The PDK used here is IHP SG13G2 with a modified .lib file: the timing, capacitance and power values were changed, while the .lef, .gds and wire RC files are unchanged. All results below are for the modified .lib, and differ from what the original PDK gives.

**config.mk**
```make
export PLATFORM = ihp-sg13g2
export DESIGN_NAME = reg_operand_sequencer
export DESIGN_NICKNAME = d
export VERILOG_FILES = /design/src/rtl/tinyarch_pkg.sv /design/src/rtl/reg_index_gen.sv /design/src/rtl/reg_operand_sequencer.sv
export SDC_FILE = /design/constraint.sdc
export NUM_CORES = 1
export LEC_CHECK = 0
export ABC_AREA = 1
export BUFFER_PORTS_ARGS = -buffer_cell sg13g2_buf_4
export CORE_AREA = 24 24 87 90
export DETAILED_ROUTE_END_ITERATION = 12
export DIE_AREA = 0 0 111 114
export LIB_FILES = /design/modified/sg13g2_stdcell_typ_1p20V_25C.lib
export PLACE_DENSITY = 0.61
export RECOVER_POWER = 25
export SKIP_CTS_REPAIR_TIMING = 1
export SYNTH_ARGS = -nofsm -noshare
export SYNTH_HDL_FRONTEND = slang
export SYNTH_SLANG_ARGS = --single-unit
export TNS_END_PERCENT = 10
```
**constraint.sdc**
```tcl
create_clock -name clk -period 1.8 [get_ports clk]
set_input_delay 0.27 -clock clk [delete_from_list [all_inputs] [get_ports clk]]
set_output_delay 0.27 -clock clk [all_outputs]
set_load 0.02 [all_outputs]
```
**src/rtl/tinyarch_pkg.sv**
```systemverilog
// Shared tinyarch types: operand-select modes, sequencer states and the
// default frame-base register.
package tinyarch_pkg;

  typedef enum logic [1:0] {
    MODE_NORMAL = 2'b00,
    MODE_FRAME  = 2'b01,
    MODE_BURST  = 2'b10,
    MODE_RSVD   = 2'b11
  } mode_t;

  typedef enum logic {
    S_IDLE  = 1'b0,
    S_ISSUE = 1'b1
  } state_t;

  localparam logic [3:0] FRAME_BASE_REG = 4'hd;

endpackage

```
**src/rtl/reg_index_gen.sv**
```systemverilog
// Combinational register-index helper: the first index for a new request and
// the wrapped successor of the current field.
module reg_index_gen
  import tinyarch_pkg::*;
#(
  parameter int                 FIELD_W    = 3,
  parameter int                 REG_AW     = 4,
  parameter logic [REG_AW-1:0]  FRAME_BASE = REG_AW'(FRAME_BASE_REG)
) (
  input  mode_t               mode,
  input  logic [FIELD_W-1:0]  field,
  input  logic [FIELD_W-1:0]  cur_field,
  output logic [REG_AW-1:0]   start_idx,
  output logic [REG_AW-1:0]   next_idx
);

  logic [FIELD_W-1:0] inc_field;

  // Field wraps modulo 2^FIELD_W; the upper address bits are always zero.
  assign inc_field = cur_field + FIELD_W'(1);
  assign next_idx  = {{(REG_AW-FIELD_W){1'b0}}, inc_field};

  always_comb begin
    start_idx = {{(REG_AW-FIELD_W){1'b0}}, field};
    if (mode == MODE_FRAME) start_idx = FRAME_BASE;
  end

endmodule

```
**src/rtl/reg_operand_sequencer.sv**
```systemverilog
// Second-operand register sequencer: issues the encoded register, the frame
// base, or a burst of consecutive registers toward the register-file port.
module reg_operand_sequencer
  import tinyarch_pkg::*;
#(
  parameter int                 INSTR_W    = 9,
  parameter int                 FIELD_W    = 3,
  parameter int                 REG_AW     = 4,
  parameter logic [REG_AW-1:0]  FRAME_BASE = REG_AW'(FRAME_BASE_REG),
  parameter int                 MAX_BURST  = 8
) (
  input  logic                          clk,
  input  logic                          reset,
  input  logic                          start,
  input  logic [INSTR_W-1:0]            instr,
  input  mode_t                         mode,
  input  logic [$clog2(MAX_BURST)-1:0]  burst_len,
  input  logic                          stall,
  output logic [REG_AW-1:0]             reg2,
  output logic                          reg2_valid,
  output logic [$clog2(MAX_BURST)-1:0]  offset,
  output logic                          busy,
  output logic                          done
);

  localparam int CNT_W = $clog2(MAX_BURST);

  state_t             state;
  logic [CNT_W:0]     remaining;
  logic [CNT_W:0]     req_len;
  logic [REG_AW-1:0]  start_idx;
  logic [REG_AW-1:0]  next_idx;
  logic               accept;
  logic               unused_instr_bits;

  assign unused_instr_bits = ^instr[INSTR_W-1:FIELD_W];

  reg_index_gen #(
    .FIELD_W    (FIELD_W),
    .REG_AW     (REG_AW),
    .FRAME_BASE (FRAME_BASE)
  ) u_index_gen (
    .mode      (mode),
    .field     (instr[FIELD_W-1:0]),
    .cur_field (reg2[FIELD_W-1:0]),
    .start_idx (start_idx),
    .next_idx  (next_idx)
  );

  // Handshake: an element transfers in any cycle with reg2_valid high and
  // stall low; while stalled, reg2/offset hold and reg2_valid stays high.
  assign reg2_valid = (state == S_ISSUE);
  assign busy       = (state == S_ISSUE);
  assign accept     = (state == S_ISSUE) && !stall;
  assign done       = accept && (remaining == (CNT_W+1)'(1));

  always_comb begin
    req_len = (CNT_W+1)'(1);
    if (mode == MODE_BURST)
      req_len = (burst_len == '0) ? (CNT_W+1)'(MAX_BURST) : {1'b0, burst_len};
  end

  always_ff @(posedge clk or posedge reset) begin
    if (reset) begin
      state     <= S_IDLE;
      reg2      <= '0;
      offset    <= '0;
      remaining <= '0;
    end else begin
      case (state)
        S_IDLE: begin
          if (start) begin
            state     <= S_ISSUE;
            reg2      <= start_idx;
            offset    <= '0;
            remaining <= req_len;
          end
        end
        S_ISSUE: begin
          if (accept) begin
            if (remaining > (CNT_W+1)'(1)) begin
              reg2      <= next_idx;
              offset    <= offset + CNT_W'(1);
              remaining <= remaining - (CNT_W+1)'(1);
            end else begin
              state <= S_IDLE;
            end
          end
        end
        default: state <= S_IDLE;
      endcase
    end
  end

endmodule

```
**ihp-sg13g2_excerpts/config.mk**
```make
# Excerpt of ihp-sg13g2/config.mk
# The design's config.mk overrides what is set with ?=.
export DONT_USE_CELLS += \
sg13g2_lgcp_1 \
sg13g2_sighold \
sg13g2_slgcp_1 \
sg13g2_dfrbp_2
export IO_PLACER_V ?= Metal2
export IO_PLACER_H ?= Metal3
export MIN_ROUTING_LAYER    ?= Metal2
export MAX_ROUTING_LAYER    ?= Metal5
```
**ihp-sg13g2_excerpts/tech.lef**
```lef
# Excerpt of ihp-sg13g2/lef/sg13g2_tech.lef
LAYER Metal2
  TYPE ROUTING ;
  DIRECTION VERTICAL ;
  PITCH 0.48 ;
  WIDTH 0.20 ;
END Metal2
LAYER Metal3
  TYPE ROUTING ;
  DIRECTION HORIZONTAL ;
  PITCH 0.42 ;
  WIDTH 0.20 ;
END Metal3
LAYER Metal4
  TYPE ROUTING ;
  DIRECTION VERTICAL ;
  PITCH 0.48 ;
  WIDTH 0.20 ;
END Metal4
LAYER Metal5
  TYPE ROUTING ;
  DIRECTION HORIZONTAL ;
  PITCH 0.42 ;
  WIDTH 0.20 ;
END Metal5
# Excerpt of ihp-sg13g2/lef/sg13g2_stdcell.lef
SITE CoreSite
  CLASS CORE ;
  SIZE 0.48 BY 3.78 ;
END CoreSite
```
**ihp-sg13g2_excerpts/setRC.tcl**
```tcl
# Excerpt of ihp-sg13g2/setRC.tcl
# kohm/um and pF/um, for estimates until the routed wires are extracted.
set_layer_rc -layer Metal2 -resistance 2.53519E-03 -capacitance 1.69121E-04
set_layer_rc -layer Metal3 -resistance 1.54329E-03 -capacitance 1.82832E-04
set_layer_rc -layer Metal4 -resistance 6.31424E-04 -capacitance 1.66454E-04
set_layer_rc -layer Metal5 -resistance 6.84051E-04 -capacitance 8.57431E-05
set_wire_rc -signal -resistance 2.07259E-03 -capacitance 1.73072E-04
set_wire_rc -clock -resistance 2.48603E-03 -capacitance 1.44812E-04
```
**ihp-sg13g2_excerpts/modified/cells.lib**
```liberty
/* modified .lib (not the original values) */
/* Excerpt of the modified library that the flow read. It holds, for a selection of cell families,
   the type with the most total area after synthesis (run 1). Some cells of the worst setup path
   after synthesis (run 1) are included. Some of that path's arcs have their delay table, with only
   the index points near the path's slews and loads. Of an arc's conditions, only those that set its
   delay on the path are kept. Further tables are examples, with their first few index points only.
   Everything else is left out. */
/* /design/modified/sg13g2_stdcell_typ_1p20V_25C.lib (modified) */
library (sg13g2_stdcell_typ_1p20V_25C) {
  delay_model : table_lookup;
  capacitive_load_unit (1,pf);
  leakage_power_unit : "1pW";
  time_unit : "1ns";
  voltage_unit : "1V";
  nom_voltage : 1.2;
  power_lut_template (POWER_7x7ds1) {
    variable_1 : input_transition_time;
    variable_2 : total_output_net_capacitance;
  }
  lu_table_template (TIMING_DELAY_7x7ds1) {
    variable_1 : input_net_transition;
    variable_2 : total_output_net_capacitance;
  }
  power_lut_template (passive_POWER_7x1ds1) {
    variable_1 : input_transition_time;
  }
  cell (sg13g2_a21oi_1) {
    area : 9.072;
    cell_leakage_power : 121.346;
    pin (Y) {
      direction : "output";
      function : "!((A1*A2)+B1)";
      timing () {
        related_pin : "A1";
        timing_sense : negative_unate;
        timing_type : combinational;
        cell_rise (TIMING_DELAY_7x7ds1) {
          index_1 ("0.0186, 0.0966, 0.174");
          index_2 ("0.001, 0.0234, 0.039");
          values ( \
            "0.0558231, 0.212657, 0.319796", \
            "0.0864509, 0.251283, 0.358927", \
            "0.103217, 0.283758, 0.392771" \
          );
        }
      }
      internal_power () {
        related_pin : "B1";
        rise_power (POWER_7x7ds1) {
          index_1 ("0.0186, 0.0966, 0.174");
          index_2 ("0.001, 0.0234");
          values ( \
            "0.0030426, 0.00364966", \
            "0.00296195, 0.00331201", \
            "0.00317088, 0.00320815" \
          );
        }
      }
    }
    pin (A1) {
      direction : "input";
      capacitance : 0.00265225;
      rise_capacitance : 0.00262761;
      fall_capacitance : 0.00267689;
    }
    pin (A2) {
      direction : "input";
      capacitance : 0.00268355;
      rise_capacitance : 0.00272432;
      fall_capacitance : 0.00264278;
    }
    pin (B1) {
      direction : "input";
      capacitance : 0.0025329;
      rise_capacitance : 0.00259494;
      fall_capacitance : 0.00247086;
    }
  }
  cell (sg13g2_and2_1) {
    area : 9.072;
    cell_leakage_power : 82.566;
    pin (X) {
      direction : "output";
      function : "(A*B)";
      timing () {
        related_pin : "A";
        timing_sense : positive_unate;
        timing_type : combinational;
        cell_rise (TIMING_DELAY_7x7ds1) {
          index_1 ("0.0186, 0.0966");
          index_2 ("0.001, 0.0234, 0.039");
          values ( \
            "0.0755791, 0.153993, 0.203815", \
            "0.112275, 0.191799, 0.241534" \
          );
        }
      }
    }
    pin (A) {
      direction : "input";
      capacitance : 0.00241543;
      rise_capacitance : 0.00241715;
      fall_capacitance : 0.0024137;
    }
    pin (B) {
      direction : "input";
      capacitance : 0.00240931;
      rise_capacitance : 0.00246002;
      fall_capacitance : 0.0023586;
    }
  }
  cell (sg13g2_buf_8) {
    area : 23.5872;
    cell_leakage_power : 450.249;
    pin (X) {
      direction : "output";
      function : "A";
      timing () {
        related_pin : "A";
        timing_sense : positive_unate;
        timing_type : combinational;
        cell_rise (TIMING_DELAY_7x7ds1) {
          index_1 ("0.0966, 0.174, 0.3294");
          index_2 ("0.001, 0.1872");
          values ( \
            "0.161127, 0.288435", \
            "0.203435, 0.33412", \
            "0.264612, 0.402974" \
          );
        }
      }
    }
    pin (A) {
      direction : "input";
      capacitance : 0.00805183;
      rise_capacitance : 0.00818632;
      fall_capacitance : 0.00791736;
    }
  }
  cell (sg13g2_dfrbpq_1) {
    area : 48.9888;
    cell_leakage_power : 285.889;
    pin (Q) {
      direction : "output";
      function : "IQ";
      timing () {
        related_pin : "CLK";
        timing_sense : non_unate;
        timing_type : rising_edge;
        cell_rise (TIMING_DELAY_7x7ds1) {
          index_1 ("0.0186, 0.0966");
          index_2 ("0.0234, 0.039");
          values ( \
            "0.283592, 0.339036", \
            "0.332419, 0.388012" \
          );
        }
      }
    }
    pin (CLK) {
      direction : "input";
      capacitance : 0.00249271;
      rise_capacitance : 0.00267242;
      fall_capacitance : 0.00228306;
      internal_power () {
        rise_power (passive_POWER_7x1ds1) {
          index_1 ("0.0186, 0.0966");
          values ( \
            "0.0144713, 0.0139653" \
          );
        }
      }
    }
    pin (D) {
      direction : "input";
      capacitance : 0.00127766;
      rise_capacitance : 0.00126858;
      fall_capacitance : 0.00128675;
    }
    pin (RESET_B) {
      direction : "input";
      capacitance : 0.00457799;
      rise_capacitance : 0.00458693;
      fall_capacitance : 0.00457054;
    }
    ff (IQ,IQN) {
      clear : "RESET_B'";
      clocked_on : "CLK";
      next_state : "D";
    }
  }
  cell (sg13g2_inv_1) {
    area : 5.4432;
    cell_leakage_power : 67.4134;
    pin (Y) {
      direction : "output";
      function : "!(A)";
    }
    pin (A) {
      direction : "input";
      capacitance : 0.00237998;
      rise_capacitance : 0.00242294;
      fall_capacitance : 0.00233704;
    }
  }
  cell (sg13g2_inv_2) {
    area : 7.2576;
    pin (Y) {
      direction : "output";
      function : "!(A)";
      timing () {
        related_pin : "A";
        timing_sense : negative_unate;
        timing_type : combinational;
        cell_rise (TIMING_DELAY_7x7ds1) {
          index_1 ("0.0186, 0.0966, 0.174");
          index_2 ("0.001, 0.0468");
          values ( \
            "0.0223523, 0.105378", \
            "0.0420794, 0.158395", \
            "0.0516581, 0.200131" \
          );
        }
      }
    }
    pin (A) {
      direction : "input";
      capacitance : 0.00471015;
      rise_capacitance : 0.00479441;
      fall_capacitance : 0.00462588;
    }
  }
  cell (sg13g2_nand2_1) {
    area : 7.2576;
    cell_leakage_power : 98.3072;
    pin (Y) {
      direction : "output";
      function : "!(A*B)";
      internal_power () {
        related_pin : "B";
        rise_power (POWER_7x7ds1) {
          index_1 ("0.0186, 0.0966");
          index_2 ("0.001, 0.0234");
          values ( \
            "0.00232096, 0.00249651", \
            "0.00213945, 0.00233454" \
          );
        }
      }
    }
    pin (A) {
      direction : "input";
      capacitance : 0.00242418;
      rise_capacitance : 0.00245922;
      fall_capacitance : 0.00238914;
    }
    pin (B) {
      direction : "input";
      capacitance : 0.00250162;
      rise_capacitance : 0.00260067;
      fall_capacitance : 0.00240257;
    }
  }
  cell (sg13g2_nand2_2) {
    area : 10.8864;
    pin (Y) {
      direction : "output";
      function : "!(A*B)";
      timing () {
        related_pin : "B";
        timing_sense : negative_unate;
        timing_type : combinational;
        cell_fall (TIMING_DELAY_7x7ds1) {
          index_1 ("0.0186, 0.0966, 0.174");
          index_2 ("0.001, 0.0468");
          values ( \
            "0.0446079, 0.177136", \
            "0.0762828, 0.226303", \
            "0.094066, 0.268265" \
          );
        }
      }
    }
    pin (A) {
      direction : "input";
      capacitance : 0.00469696;
      rise_capacitance : 0.00477474;
      fall_capacitance : 0.00461919;
    }
    pin (B) {
      direction : "input";
      capacitance : 0.00479903;
      rise_capacitance : 0.00499994;
      fall_capacitance : 0.00459812;
    }
  }
  cell (sg13g2_nor2_1) {
    area : 7.2576;
    cell_leakage_power : 53.071;
    pin (Y) {
      direction : "output";
      function : "!(A+B)";
    }
    pin (A) {
      direction : "input";
      capacitance : 0.00212848;
      rise_capacitance : 0.00210853;
      fall_capacitance : 0.00214843;
    }
    pin (B) {
      direction : "input";
      capacitance : 0.00204334;
      rise_capacitance : 0.00209494;
      fall_capacitance : 0.00199174;
    }
  }
  cell (sg13g2_nor2_2) {
    area : 10.8864;
    pin (Y) {
      direction : "output";
      function : "!(A+B)";
      timing () {
        related_pin : "A";
        timing_sense : negative_unate;
        timing_type : combinational;
        cell_fall (TIMING_DELAY_7x7ds1) {
          index_1 ("0.0186, 0.0966");
          index_2 ("0.001, 0.0234");
          values ( \
            "0.0347579, 0.0747008", \
            "0.0718682, 0.13519" \
          );
        }
      }
    }
    pin (A) {
      direction : "input";
      capacitance : 0.00406232;
      rise_capacitance : 0.00403032;
      fall_capacitance : 0.00409433;
    }
    pin (B) {
      direction : "input";
      capacitance : 0.00392302;
      rise_capacitance : 0.00402578;
      fall_capacitance : 0.00382026;
    }
  }
  cell (sg13g2_o21ai_1) {
    area : 9.072;
    cell_leakage_power : 121.574;
    pin (Y) {
      direction : "output";
      function : "!((A1+A2)*B1)";
      timing () {
        related_pin : "B1";
        timing_sense : negative_unate;
        timing_type : combinational;
        when : "(!A1 * A2)";
        cell_rise (TIMING_DELAY_7x7ds1) {
          index_1 ("0.0186, 0.0966");
          index_2 ("0.001, 0.0234");
          values ( \
            "0.0387927, 0.153717", \
            "0.0739882, 0.217939" \
          );
        }
      }
    }
    pin (A1) {
      direction : "input";
      capacitance : 0.0023938;
      rise_capacitance : 0.00245957;
      fall_capacitance : 0.00232803;
    }
    pin (A2) {
      direction : "input";
      capacitance : 0.00237183;
      rise_capacitance : 0.00250455;
      fall_capacitance : 0.0022391;
    }
    pin (B1) {
      direction : "input";
      capacitance : 0.00227884;
      rise_capacitance : 0.00234273;
      fall_capacitance : 0.00221494;
    }
  }
  cell (sg13g2_xnor2_1) {
    area : 14.5152;
    cell_leakage_power : 214.244;
    pin (Y) {
      direction : "output";
      function : "!(A^B)";
      timing () {
        related_pin : "A";
        timing_sense : non_unate;
        timing_type : combinational;
        cell_rise (TIMING_DELAY_7x7ds1) {
          index_1 ("0.0186, 0.0966");
          index_2 ("0.001, 0.0234");
          values ( \
            "0.0756106, 0.259117", \
            "0.113894, 0.30383" \
          );
        }
      }
    }
    pin (A) {
      direction : "input";
      capacitance : 0.00399147;
      rise_capacitance : 0.00401504;
      fall_capacitance : 0.00396791;
    }
    pin (B) {
      direction : "input";
      capacitance : 0.0036127;
      rise_capacitance : 0.00362782;
      fall_capacitance : 0.00359758;
    }
  }
}
```
# results with the modified .lib
Cells and area after synthesis (run 1), for the excerpt's cell types.
Cells by type: dfrbpq_1 (number 12, area of all instances 587.9 sq um); nand2_1 (number 28, area of all instances 203.2 sq um); a21oi_1 (number 11, area of all instances 99.8 sq um); nor2_1 (number 13, area of all instances 94.3 sq um); inv_1 (number 14, area of all instances 76.2 sq um); buf_8 (number 2, area of all instances 47.2 sq um); o21ai_1 (number 4, area of all instances 36.3 sq um); inv_2 (number 2, area of all instances 14.5 sq um); xnor2_1 (number 1, area of all instances 14.5 sq um); nand2_2 (number 1, area of all instances 10.9 sq um); nor2_2 (number 1, area of all instances 10.9 sq um); and2_1 (number 1, area of all instances 9.1 sq um); types not in the excerpt (7) (number 15, area of all instances 141.5 sq um); all cells (number 105, area of all instances 1346.3 sq um).

Cell delays on the worst setup path before layout (run 1). OpenSTA, ideal clock, no wires.

Path type: register to register. Clock arrival at the launching flip-flop: 0.0000 ns.

Arc by arc: dfrbpq_1 (arc CLK->Q, edges rise->rise, input slew 0.0000 ns, load capacitance 0.0351 pF, cell delay 0.3136 ns, arrival at the output 0.3136 ns); buf_8 (arc A->X, edges rise->rise, input slew 0.1922 ns, load capacitance 0.0255 pF, cell delay 0.2279 ns, arrival at the output 0.5415 ns); nor2_2 (arc A->Y, edges rise->fall, input slew 0.0589 ns, load capacitance 0.0167 pF, cell delay 0.0903 ns, arrival at the output 0.6318 ns); inv_2 (arc A->Y, edges fall->rise, input slew 0.0649 ns, load capacitance 0.0050 pF, cell delay 0.0430 ns, arrival at the output 0.6748 ns); nand2_2 (arc B->Y, edges rise->fall, input slew 0.0332 ns, load capacitance 0.0133 pF, cell delay 0.0869 ns, arrival at the output 0.7618 ns); buf_8 (arc A->X, edges fall->fall, input slew 0.0755 ns, load capacitance 0.0238 pF, cell delay 0.1690 ns, arrival at the output 0.9308 ns); o21ai_1 (arc B1->Y, edges fall->rise, input slew 0.0454 ns, load capacitance 0.0025 pF, cell delay 0.0590 ns, arrival at the output 0.9899 ns); nand2_1 (arc A->Y, edges rise->fall, input slew 0.0967 ns, load capacitance 0.0013 pF, cell delay 0.0724 ns, arrival at the output 1.0622 ns).

Arrival: 1.0622 ns. Data required time: 1.6366 ns. Path slack: 0.5744 ns.

# results with the modified .lib
==> run summary, run 1 <==
TritonCTS built the clock tree. The final net count came out at 150. The initial antenna violation count came out at 0. The maximum fanout along the worst path is 4.

The internal power consumption is about 0.98 mW. The hold violation total from the final report came out at 0. The element type at the critical path end is an output port. The post-synthesis cell type count is 19. The y dimension of the die is 114 um. On the final layout, the worst clock skew is 0.003467 ns. The length of the first detailed-routing pass in iterations came out at 4. After routing, the total negative slack on setup checks comes to 0 ns. The area of the die is roughly 13000 um2. The basic-gate share of the synthesized area counting and, or, nand and nor cells is 33.29%. Sorting the synthesized cells by area gives the leading types as sg13g2_dfrbpq_1, sg13g2_nand2_1, sg13g2_a21oi_1. The number of cells on the worst reg-to-reg path is 7. In the routed design, unresolved DRC markers number 0. The number of sinks driven by the clock tree is 12. The final routed wirelength across all metal layers came out at approximately 2.6 mm. The count of routing violations after the opening detailed-route iteration is 69. Once detailed placement completed, the half-perimeter wirelength came to 2.219 mm. The portion of synthesized cell area occupied by the leading cell type is 43.67%.

The share of the synthesized area in compound gates (AO/OA/AOI/OAI) is between 10% and 20%. Walking the worst path, the cells encountered are nor2_1, nand2_1, nor2_1, and2_1, buf_4. The max-fanout violation count is 0. The highest ir drop seen on vdd is 4677 uV. The area overhead of the layout relative to synthesis came out at 22.78%. The largest individual stage delay along the critical path comes from the cell sg13g2_dfrbpq_1. The Metal2 track demand over resource is approximately 9.1%.

The capturing point of the worst reg2reg path is reg2[0]$_DFFE_PP0P_. Dividing the synthesized area by the synthesized cell count gives 12.82 um2. The routed layout has about 690 vias.

The portion of synthesized area spent on multiplexers is 0%. The well-tap cell count came out at 0. After clock tree synthesis, the clock-pin slew on the worst setup and hold paths is 0.11 ns. The core area came out at 3803 um2.

The number of buffers added on ports came out at 21. The proportion of total power due to net switching came out at slightly below 30%. The starting density of the core is 35.40%. The maximum count of clock buffers along a single path is 2. Summed over all instances, the cell type with the most area after synthesis is sg13g2_dfrbpq_1.

The setup check on the worst reg-to-reg path leaves a slack of approximately 0.38 ns. For the pin with the worst max-slew slack, the measured transition is 0.3734 ns. The share of the clock period used by the worst path after layout is between 80% and 90%. The clock latency of the later-clocked register in the worst-skew pair is ~0.30 ns.

The share of the Yosys chip area taken by registers is 43.67%. The via count of the first global-routing pass is 738. The worst setup path is launched from a flop. 28 I/O pins were placed.

The remaining global-route overflow is 0. The data required time at the worst endpoint came out at about 1.5 ns. The time the worst path needs with I/O delays and setup came out at 1.596 ns. The total power divided by cell area is between 800 and 900 nW/um2. The number of endpoints failing setup at the final stage came out at 0. After synthesis, the largest family of logic cells by area is simple AND/OR/NAND/NOR gates. The final cell utilization of the core is a little over two fifths. The number of max-cap violations is 0. Using the TritonRoute via totals, the vias-per-cell ratio works out to 5.323. The Metal4 routed wirelength is 0 um. The critical path starts at remaining[1]$_DFFE_PP0P_. The share of cells above drive strength 1 is roughly 22%.

Dividing the detail-routed wire length by the instance count gives 20.32 um. Measured along the x axis, the die boundary spans ~110 um. The weighted congestion reported at the end of routability-driven placement is between 0.5 and 0.6. The detail route stage leaves a number of antenna-violating nets equal to 0. The sequential fraction of design power came out at around 55%. Headroom to the max-slew limit came out at 85.11%. The number of slew-limit violations in the final report is 0. In this run the core area contains 16 standard-cell rows. The non-filler instance count after layout is 130. The run finished with clean final reports. The net switching component of the power is around 0.4 mW. Buffers inserted during clock tree synthesis total 3. The routed length on Metal2 came out at 1.532 mm.

The total of warnings raised by yosys came out at 1. Derived from the worst setup path, the maximum achievable clock frequency is approximately 630 MHz. Entering global routing, the biggest net connects 9 pins. The placed instance count came out at 127. The cell family contributing the most delay on the critical path is simple AND/OR/NAND/NOR gates. The start-to-end type of the worst setup path is flop to output port. In this run the static leakage power is about 140 nW. The synthesized-area fraction occupied by xor and xnor cells is under 10%.

Setup repair after global routing left no endpoint under its margin. The wire length on Metal3 came out at ~1.1 mm. The Metal4 track demand over resource in global routing came out at 0%.

The combinational cell fraction of total power came out at approximately two fifths. The overall routing resource usage came out at 3.229%. The path class of the tightest hold or removal check is primary input to flop. The number of nets in the synthesized netlist is 123. The root buffer cell is sg13g2_buf_2. The critical path arrival is about 1.3 ns. On the worst path, the slowest cell contributes a delay of between 0.2 and 0.3 ns. The number of logic stages on the critical path including buffering came out at 5. Counting stages on the worst path, the most repeated cell is sg13g2_nor2_1. The flip-flop and latch count after synthesis came out at 12. The summed instance area of the synthesized netlist is about 1300 um2.

The critical path buffer and inverter count came out at 1. In this run the number of H-tree levels came out at 1. The first-pass GRT wire length came out at 4.370 mm. The routing usage on Metal3 is around 4.5%.

The clock share of power came out at 5.9%. The post-synthesis cell count is approximately 110. The launch point of the worst reg-to-reg path is busy$_DFF_PP0_. After global routing, the most crowded layer is Metal2. Following the worst setup path forward leads to its endpoint at done. The count of inserted antenna diode cells is 0.
[sequential cells by signal (all words and copies together), names as in the netlist]
register   count
busy           1
offset         3
reg2           4
remaining      4
[stage by stage]
| stage | area [um2] | setup slack [ns] | hold slack, ns | power [mW] |
|---|---|---|---|---|
| 6_report | 1653 | 0.2040 | 0.2324 | 1.385 |
| 5_1_grt | 1653 | 0.004004 | 0.2169 | 1.493 |
| 4_1_cts | 1655 | 0.1847 | 0.2242 | 1.400 |
| 3_5_place_dp | 1628 | 0.3899 | 0.3761 | 1.327 |
| 3_3_place_gp | 1628 | 0.4273 | 0.3624 | 1.314 |
| 2_1_floorplan | 1346 | 0.5744 | 0.3453 | 1.152 |
[logic make-up after synthesis]
| kind of cell | count (synthesis) |
|---|---|
| buf+inv | 19 |
| compound gates | 16 |
| xor+xnor | 1 |
| simple gates | 57 |
| flops | 12 |
[cell type report]
class,instances,area [um2]
flip-flops and latches,12,587.9
inverters,16,90.72
repair buffers,25,333.9
clock buffers,3,27.22
fillers,257,2150
multi-input cells,74,613.3
[power by group through the flow]
stage          Clock, mW  Combinational [mW]  Sequential, mW
6_report          0.0817               0.537           0.766
4_1_cts           0.0864               0.547           0.767
3_3_place_gp           0               0.536           0.778
2_1_floorplan          0               0.340           0.812
5_1_grt           0.0981               0.616           0.779
3_5_place_dp           0               0.546           0.781
[metal layers]
metal | vias up | part of all wire (%)
Metal2 | 307 | 58
Metal4 | 0 | 0
Metal1 | 385 | -
Metal5 | - | 0
Metal3 | 0 | 42
[worst min path at each step]
stage                              from                       end  slack [ns]  cells past startpoint
6_report                          start            busy$_DFF_PP0_        0.23                      3
5_1_grt                           start            busy$_DFF_PP0_        0.22                      3
2_1_floorplan  remaining[3]$_DFFE_PP0P_  remaining[3]$_DFFE_PP0P_        0.35                      2
3_3_place_gp      offset[2]$_DFFE_PP0P_     offset[2]$_DFFE_PP0P_        0.36                      2
3_5_place_dp   remaining[3]$_DFFE_PP0P_  remaining[3]$_DFFE_PP0P_        0.38                      2
4_1_cts                           start            busy$_DFF_PP0_        0.22                      3
[cells in the mapped netlist, drive strengths merged]
cell type	n
nor3	3
nand2	29
inv	16
o21ai	4
nor2b	3
buf	3
nand4	1
and2	1
nor2	14
nand3	5
dfrbpq	12
xnor2	1
a21oi	12
nand2b	1
[worst min-delay path, stage by stage]
cell,delay [ns]
sg13g2_buf_4,0.10
sg13g2_inv_1,0.06
sg13g2_a21oi_1,0.08
[cells in the final DEF (no fill, tap or decap), drive strengths merged]
cell type	synthesis	final
inv	16	16
xnor2	1	1
nor3	3	3
a21oi	12	12
buf	3	27
nor2b	3	3
nand4	1	1
nand3	5	5
nand2	29	29
dlygate4sd2	0	1
nand2b	1	1
o21ai	4	4
and2	1	1
nor2	14	14
dfrbpq	12	12
Note: power is estimated with default switching activity, not from simulation.
==> run 2, diff against run 1 <==
--- a/config.mk
+++ b/config.mk
@@ -6,12 +6,12 @@
 export NUM_CORES = 1
 export LEC_CHECK = 0
 export ABC_AREA = 1
-export BUFFER_PORTS_ARGS = -buffer_cell sg13g2_buf_4
 export CORE_AREA = 24 24 87 90
 export DETAILED_ROUTE_END_ITERATION = 12
 export DIE_AREA = 0 0 111 114
+export DONT_BUFFER_PORTS = 1
 export LIB_FILES = /design/modified/sg13g2_stdcell_typ_1p20V_25C.lib
-export PLACE_DENSITY = 0.61
+export PLACE_DENSITY = 0.52
 export RECOVER_POWER = 25
 export SKIP_CTS_REPAIR_TIMING = 1
 export SYNTH_ARGS = -nofsm -noshare
# results with the modified .lib
==> run 2 against run 1 <==
Worst hold slack worse by 0.11 ns. Highest routed layer is now Metal4. Clock skew increased by 0.0017 ns. Cell area decreased by 18%. Flip-flop and latch count stayed put. Wire length decreased by 3.4%. Clock power down 3.5%. Non-clock buffer count fell by 21. Critical endpoint unchanged. Sequential share of layout area is 8.0 points higher. Maximum frequency up 7.5%.
==> run summary, run 2 (same netlist as run 1, synthesis figures left out) <==
The run finished with clean final reports. Setup repair after global routing left no endpoint under its margin. The signal on the critical path passes through nor2_1, nand2_1, nor2_1, and2_1. TritonCTS created 3 clock buffers. The largest net degree at the start of global routing is 9. The cell repeated most along the worst path is sg13g2_nor2_1. For this configuration, the core starts out at a cell density of 35.40%. The routed length on Metal2 is roughly 1.4 mm. Setup violations remaining at the end of the flow were counted as 0.

The final routed wirelength across all metal layers is 2.550 mm. The max-fanout violation count came to 0. The finished cells cover approximately 1300 um2. The time the worst path needs with I/O delays and setup came out at around 1.5 ns.

Data arrives at the worst endpoint at roughly 1.2 ns. After clock tree synthesis, the clock-pin slew on the worst setup and hold paths is 0.11 ns. The overall routing resource usage came out at approximately 3.0%. The via count came out at 613.

In this run the static leakage power is about 160 nW. After floorplanning, the core was sized to cover between 3000 and 4000 um2. The number of buffers added on ports came out at 0.

The share of cells above drive strength 1 is between 7 and 8%. The weighted congestion reported at the end of routability-driven placement is between 0.4 and 0.5. The sum of net half-perimeters after detailed placement is roughly 2.1 mm.

The wire length on Metal3 came out at roughly 1.2 mm. The largest registers in the layout are reg2 x4, remaining x4, offset x3. For this run, design rule violations remaining after detail routing come to 0. The antenna violation net count after detailed routing came out at 0. The length of the first detailed-routing pass in iterations is 3. STA classifies the critical path startpoint as a flop. The maximum fanout along the worst path came out at 4. Setup total negative slack on the finished layout was measured at 0 ns. The data required time at the worst endpoint is around 1.5 ns.

The critical path buffer and inverter count came out at 0. The count of inserted antenna diode cells is 0. The area of the die is about 13000 um2. The total power divided by cell area came out at 943.5 nW/um2. Leaving out fill and tap cells, the most frequent cell in the layout is sg13g2_nand2_1.

Dividing the final minimum period by the clock period gives between 80 and 90%. The number of sinks driven by the clock tree came out at 12. The routed length per instance came out at about 23 um. The clock latency of the later-clocked register in the worst-skew pair came out at about 0.3 ns. The Metal4 routed wirelength is around 15 um. The largest individual stage delay along the critical path comes from the cell sg13g2_dfrbpq_1.

The net count of the finished layout is 129. For the final database, setup skew stands at just over 0.005 ns. Across the VDD grid, the largest voltage drop is ~4200 uV. The number of top-level pins is 28. In the routed layout, each cell is associated on average with a via count of 5.624. The number of H-tree branching levels is 1. The root buffer cell chosen for the clock tree is sg13g2_buf_2. The hold violation total from the final report is 0. The maximum achievable frequency came out at between 600 and 700 MHz. The critical path is of the flop to output port type. The number of max-cap violations is 0. The clock tree from TritonCTS is built. The area overhead of the layout relative to synthesis is 0.1348%. The clock passes through at most 2 buffers. The min-delay analysis places its worst path in the category primary input to flop. The first-pass GRT wire length is roughly 4.1 mm. The relative max-transition margin is 86.42%. STA classifies the critical path endpoint as an output port. On the critical path the largest part of the delay comes from simple AND/OR/NAND/NOR gates. The transition time at the pin with the least slew margin came out at approximately 0.34 ns. The largest stage delay on the critical path came out at about 0.29 ns.

In the layout the commonest cells are sg13g2_nand2_1, sg13g2_inv_1, sg13g2_nor2_1, sg13g2_dfrbpq_1, sg13g2_a21oi_1. The cell area after placement came out at ~1300 um2. The number of slew-limit violations in the final report is 0. The count of routing violations after the opening detailed-route iteration came out at 32. During tapcell insertion the tool placed 0 well taps. The initial antenna violation count is 0. Total power for the finished layout comes to between 1 and 1.5 mW. The via count of the first global-routing pass came out at approximately 650. The final cell utilization of the core is 35.45%. The highest signal layer in the routed design is Metal4. The initialized floorplan defines 16 standard-cell rows. Counting the fill cells in the layout gives 266.

The remaining global-route overflow is 0. The x dimension of the die is 111 um. The floorplan step set the die height to 114 um.
==> run 2: changes by cell type in the layout (fill, tap and decap cells not counted), sizes merged <==
cell         previous run  this run
dlygate4sd2             1         0
buf                    27         7
==> run 2: worst register-to-register path: stages, from the launching register on <==
cell	delay, ns
sg13g2_dfrbpq_1	0.37
sg13g2_inv_2	0.15
sg13g2_nor2_1	0.12
sg13g2_nand2_1	0.11
sg13g2_nand2_2	0.13
sg13g2_buf_1	0.24
sg13g2_nand2_1	0.10
sg13g2_o21ai_1	0.06
==> run 2: layout make-up <==
type | count | area, um2 | share of cell area [%]
Inverter | 16 | 90.72 | 6.729
Clock buffer | 3 | 27.22 | 2.019
Multi-Input combinational cell | 74 | 613.3 | 45.49
Sequential cell | 12 | 587.9 | 43.61
Timing Repair Buffer | 4 | 29.03 | 2.153
==> run 2: where the power goes <==
| part | internal, mW | switching [mW] |
|---|---|---|
| combinational | 0.159 | 0.214 |
| sequential | 0.703 | 0.117 |
| clock | 0.0304 | 0.0483 |
==> run 2: final timing paths <==
kind,start,to,slack [ns],cells past startpoint
max,remaining[1]$_DFFE_PP0P_,done,0.32,4
min,start,busy$_DFF_PP0_,0.13,2
max reg2reg,busy$_DFF_PP0_,reg2[0]$_DFFE_PP0P_,0.36,7
min reg2reg,remaining[3]$_DFFE_PP0P_,remaining[3]$_DFFE_PP0P_,0.40,2
max in group asynchronous,reset,remaining[2]$_DFFE_PP0P_,1.03,2
min in group asynchronous,reset,reg2[3]$_DFFE_PP0P_,0.32,1
==> run 2: through the flow <==
stage / hold slack [ns] / instances / setup WS [ns]
after detailed placement: 0.3704 / 106 / 0.3850
after global placement: 0.3694 / 106 / 0.4141
after global routing: 0.1164 / 109 / 0.1657
after CTS: 0.1162 / 109 / 0.2894
after floorplan: 0.3453 / 105 / 0.5744
final: 0.1253 / 109 / 0.3156
==> run 2: per-layer routing <==
metal | track usage (%) | vias to the layer above
Metal3 | 4.746 | 2
Metal4 | 0 | 0
Metal2 | 7.520 | 266
Metal5 | 0 | -
Metal1 | - | 345
==> run 3, diff against run 2 <==
--- a/config.mk
+++ b/config.mk
@@ -5,13 +5,13 @@
 export SDC_FILE = /design/constraint.sdc
 export NUM_CORES = 1
 export LEC_CHECK = 0
-export ABC_AREA = 1
+export ABC_AREA = 0
 export CORE_AREA = 24 24 87 90
 export DETAILED_ROUTE_END_ITERATION = 12
 export DIE_AREA = 0 0 111 114
 export DONT_BUFFER_PORTS = 1
 export LIB_FILES = /design/modified/sg13g2_stdcell_typ_1p20V_25C.lib
-export PLACE_DENSITY = 0.52
+export PLACE_DENSITY = 0.5
 export RECOVER_POWER = 25
 export SKIP_CTS_REPAIR_TIMING = 1
 export SYNTH_ARGS = -nofsm -noshare
==> constraint.sdc (replaced) <==
create_clock -name clk -period 1.38 [get_ports clk]
set_input_delay 0.207 -clock clk [delete_from_list [all_inputs] [get_ports clk]]
set_output_delay 0.207 -clock clk [all_outputs]
set_load 0.02 [all_outputs]
# results with the modified .lib
==> run 3 against run 2 <==
The run now ends with negative setup slack unresolved. Flip-flop and latch count stayed put. Register-to-register slack worse by 0.40 ns. Clock power is 37% higher. Total power is 30% higher. Core utilization is 2.3 points higher. Largest cell class unchanged. Synthesized cell count is 23% lower. Cell area is 6.5% higher.
==> run summary, run 3 <==
The count of inserted antenna diode cells is 0. At the worst endpoint, the required time is between 1 and 1.5 ns. The well-tap cell count is 0. The wire length on Metal3 is roughly 1.4 mm. In this run the clock root is driven by a sg13g2_buf_2. The sequential fraction of design power is 60.7%. A synthesized cell averages between 15 and 20 um2. STA classifies the critical path startpoint as a flop.

Timing analysis after detailed placement gives a worst setup slack of between 0.04 and 0.05 ns. The flip-flop and latch count after synthesis is 12. The core area is roughly 3800 um2.

The highest ir drop seen on vdd is roughly 11000 uV. For this run, the number of Yosys warnings is 1. For this run, design rule violations remaining after detail routing come to 0. The share of cells above drive strength 1 is 14.43%. The via count of the first global-routing pass came out at about 630. The internal portion of the total power is 1.208 mW. The post-synthesis cell count is 81. The area overhead of the layout relative to synthesis is 13.32%. The most frequent standard cell in the layout excluding fill and tap cells is sg13g2_o21ai_1. The time the worst path needs with I/O delays and setup came out at approximately 1.4 ns.

Input and output buffers added on the ports amount to 0. In this run the core area contains 16 standard-cell rows. On the critical path the largest part of the delay comes from simple AND/OR/NAND/NOR gates.

By area, the combinational part of the netlist is dominated by simple AND/OR/NAND/NOR gates. Setup repair after global routing could not meet its margin everywhere. The share of the clock period used by the worst path after layout came out at 103.5%. The number of max-cap violations is 0.

The y dimension of the die is ~110 um. The maximum count of clock buffers along a single path came out at 2. The proportion of total power due to net switching came out at between 20% and 30%. The net switching component of the power came out at ~0.45 mW. The length of the first detailed-routing pass in iterations is 2. The largest stage delay on the critical path came out at 0.31 ns.

The basic-gate share of the synthesized area counting and, or, nand and nor cells came out at between 20% and 30%. In the synthesized netlist, the cells that appear most often are sg13g2_dfrbpq_1, sg13g2_o21ai_1, sg13g2_nor2_1. The x dimension of the die came out at about 110 um.

The combinational cell fraction of total power came out at about a third. Power spread over the standard cell area amounts to approximately 1200 nW/um2. TritonCTS built the clock tree. At the pin with the least slew margin, the transition time is roughly 0.27 ns. The summed area of non-filler cells in the final layout came out at 1435 um2. The number of H-tree branching levels is 1. The final net count came out at roughly 120. The clock-pin transition on the worst setup and hold timing paths came out at 0.13 ns. The largest net degree at the start of global routing came out at 9. The largest total area in the synthesized netlist belongs to sg13g2_dfrbpq_1. The worst path setup slack after routing came out at -0.04837 ns. The starting density of the core came out at between 30% and 40%.

The share of the synthesized area in compound gates (AO/OA/AOI/OAI) is 16.33%. The worst setup path is captured at an output port. The relative max-transition margin came out at between 80% and 90%. Detailed routing inserted a total of between 500 and 600 vias. The portion of synthesized cell area occupied by the leading cell type came out at between 40% and 50%. The number of slew-limit violations in the final report is 0. Pin placement for this block handled 28 I/O pins. The clock share of power came out at about 6.5%. The max-fanout violation count came out at 0. The maximum fanout along the worst path is 5.

The area of the die came out at 12650 um2. For this run, the total global-route usage over all layers was measured as 3.065%. Derived from the worst setup path, the maximum achievable clock frequency is about 700 MHz. The leakage power is 151.6 nW. The path class of the tightest hold or removal check is primary input to flop. The first-pass GRT wire length is between 4 and 5 mm.

After global routing the overflow that remains totals 0. Dividing the detail-routed via count by the number of cells gives roughly 6.1. Detailed routing placed a total of 6 um of wire on Metal4. The hold violation total from the final report is 0. The portion of synthesized area spent on multiplexers is approximately 2.9%.

The routed length per instance is between 20 and 30 um. The summed instance area of the synthesized netlist is around 1300 um2. The slowest stage of the critical path is the sg13g2_dfrbpq_2 cell. The number of sinks driven by the clock tree is 12.

For this block, the initial DRC count from the detailed router was 28. The summed negative setup slack over all endpoints is -0.1022 ns. The critical path arrival is between 1 and 1.5 ns. The clock latency of the later-clocked register in the worst-skew pair came out at slightly above 0.3 ns. For this block, wires on Metal2 add up to 1.354 mm. The synthesized netlist devotes roughly 2.3% of its cell area to XOR and XNOR gates. The congestion estimate from routability-driven global placement came to 0.4886. The number of nets in the synthesized netlist came out at 99.

The signal on the critical path passes through nor2b_2, buf_2, and3_2. Sorting the synthesized cells by area gives the leading types as sg13g2_dfrbpq_1, sg13g2_o21ai_1, sg13g2_nor2_1. The checks that failed: negative setup slack. TritonCTS created 3 clock buffers. The antenna violation net count after detailed routing came out at 0. The main flop type after synthesis is sg13g2_dfrbpq_1. Setup violations remaining at the end of the flow were counted as 3. The library cells used most frequently in the layout, excluding fill and tap cells, are sg13g2_o21ai_1, sg13g2_dfrbpq_1, sg13g2_buf_1, sg13g2_nor2_1, sg13g2_nand2_1. The cell area after placement is 1312 um2. The run finished, with violations left. The register area share after synthesis is between 40% and 50%. The largest registers in the layout are reg2 x4, remaining x4, offset x3. Summed over all nets, the half-perimeter wirelength after detailed placement is between 2 and 2.5 mm. The worst setup skew after layout came out at about 0.019 ns. The initial antenna violation count is 0.

The number of buffers and inverters on the critical path is 1. By startpoint and endpoint, the worst setup path is classified as flop to output port. Summed over all layers, the routed wires come to between 2 and 3 mm. The number of different library cells used by synthesis comes to 26.
==> run 3: cell count changes after synthesis, sizes merged, moves of 3 or more <==
| cell | change |
|---|---|
| nand2 | -23 |
| inv | -13 |
| a21oi | -10 |
| o21ai | +8 |
| nor2 | -5 |
| a21o | +3 |
==> run 3: layout make-up <==
| cell class | count | area [um2] |
|---|---|---|
| Sequential cell | 12 | 589.7 |
| Clock buffer | 3 | 27.22 |
| Multi-Input combinational cell | 63 | 627.8 |
| Inverter | 3 | 16.33 |
| Fill cell | 265 | 2368 |
| Timing Repair Buffer | 16 | 174.2 |
==> run 3: layer usage <==
metal	track usage (%)	vias to the layer above	share of wire (%)
Metal2	6.865	262	50
Metal5	0	-	0
Metal1	-	330	-
Metal4	0	0	0.22
Metal3	5.541	2	50
==> run 3: kinds of logic (layout without fill, tap and decap cells) <==
kind of cell,after synthesis,count (layout)
buffers and inverters,6,22
xor gates and xnor gates,2,2
DFF,12,12
AOI/OAI and AO/OA,20,20
muxes,2,2
and+or+nand+nor,39,39
==> run 3: per-stage QoR <==
step	instances	util [%]	hold slack [ns]	power, mW
global placement	87	34.49	0.3712	1.481
floorplan	81	-	0.3568	1.356
finish	97	37.74	0.04809	1.659
detailed placement	87	34.49	0.3680	1.487
CTS	90	35.21	0.03606	1.584
global route	97	37.74	0.01879	1.760
==> run 3: power by group through the flow <==
| stage | Combinational (mW) | Clock (mW) | Sequential (mW) |
|---|---|---|---|
| 5_1_grt | 0.607 | 0.126 | 1.03 |
| 2_1_floorplan | 0.345 | 0 | 1.01 |
| 3_3_place_gp | 0.453 | 0 | 1.03 |
| 4_1_cts | 0.462 | 0.113 | 1.01 |
| 3_5_place_dp | 0.459 | 0 | 1.03 |
| 6_report | 0.544 | 0.108 | 1.01 |
==> run 3: final timing paths <==
kind | start | endpoint | slack (ns) | cells after the start
max in group asynchronous | reset | reg2[2]$_DFFE_PP0P_ | 0.86 | 2
min in group asynchronous | reset | remaining[3]$_DFFE_PP0P_ | 0.28 | 1
worst max register to register | busy$_DFF_PP0_ | offset[2]$_DFFE_PP0P_ | -0.04 | 6
worst min-delay path | start | busy$_DFF_PP0_ | 0.05 | 2
worst max-delay path | busy$_DFF_PP0_ | done | -0.05 | 3
worst min register to register | reg2[3]$_DFFE_PP0P_ | reg2[3]$_DFFE_PP0P_ | 0.50 | 2
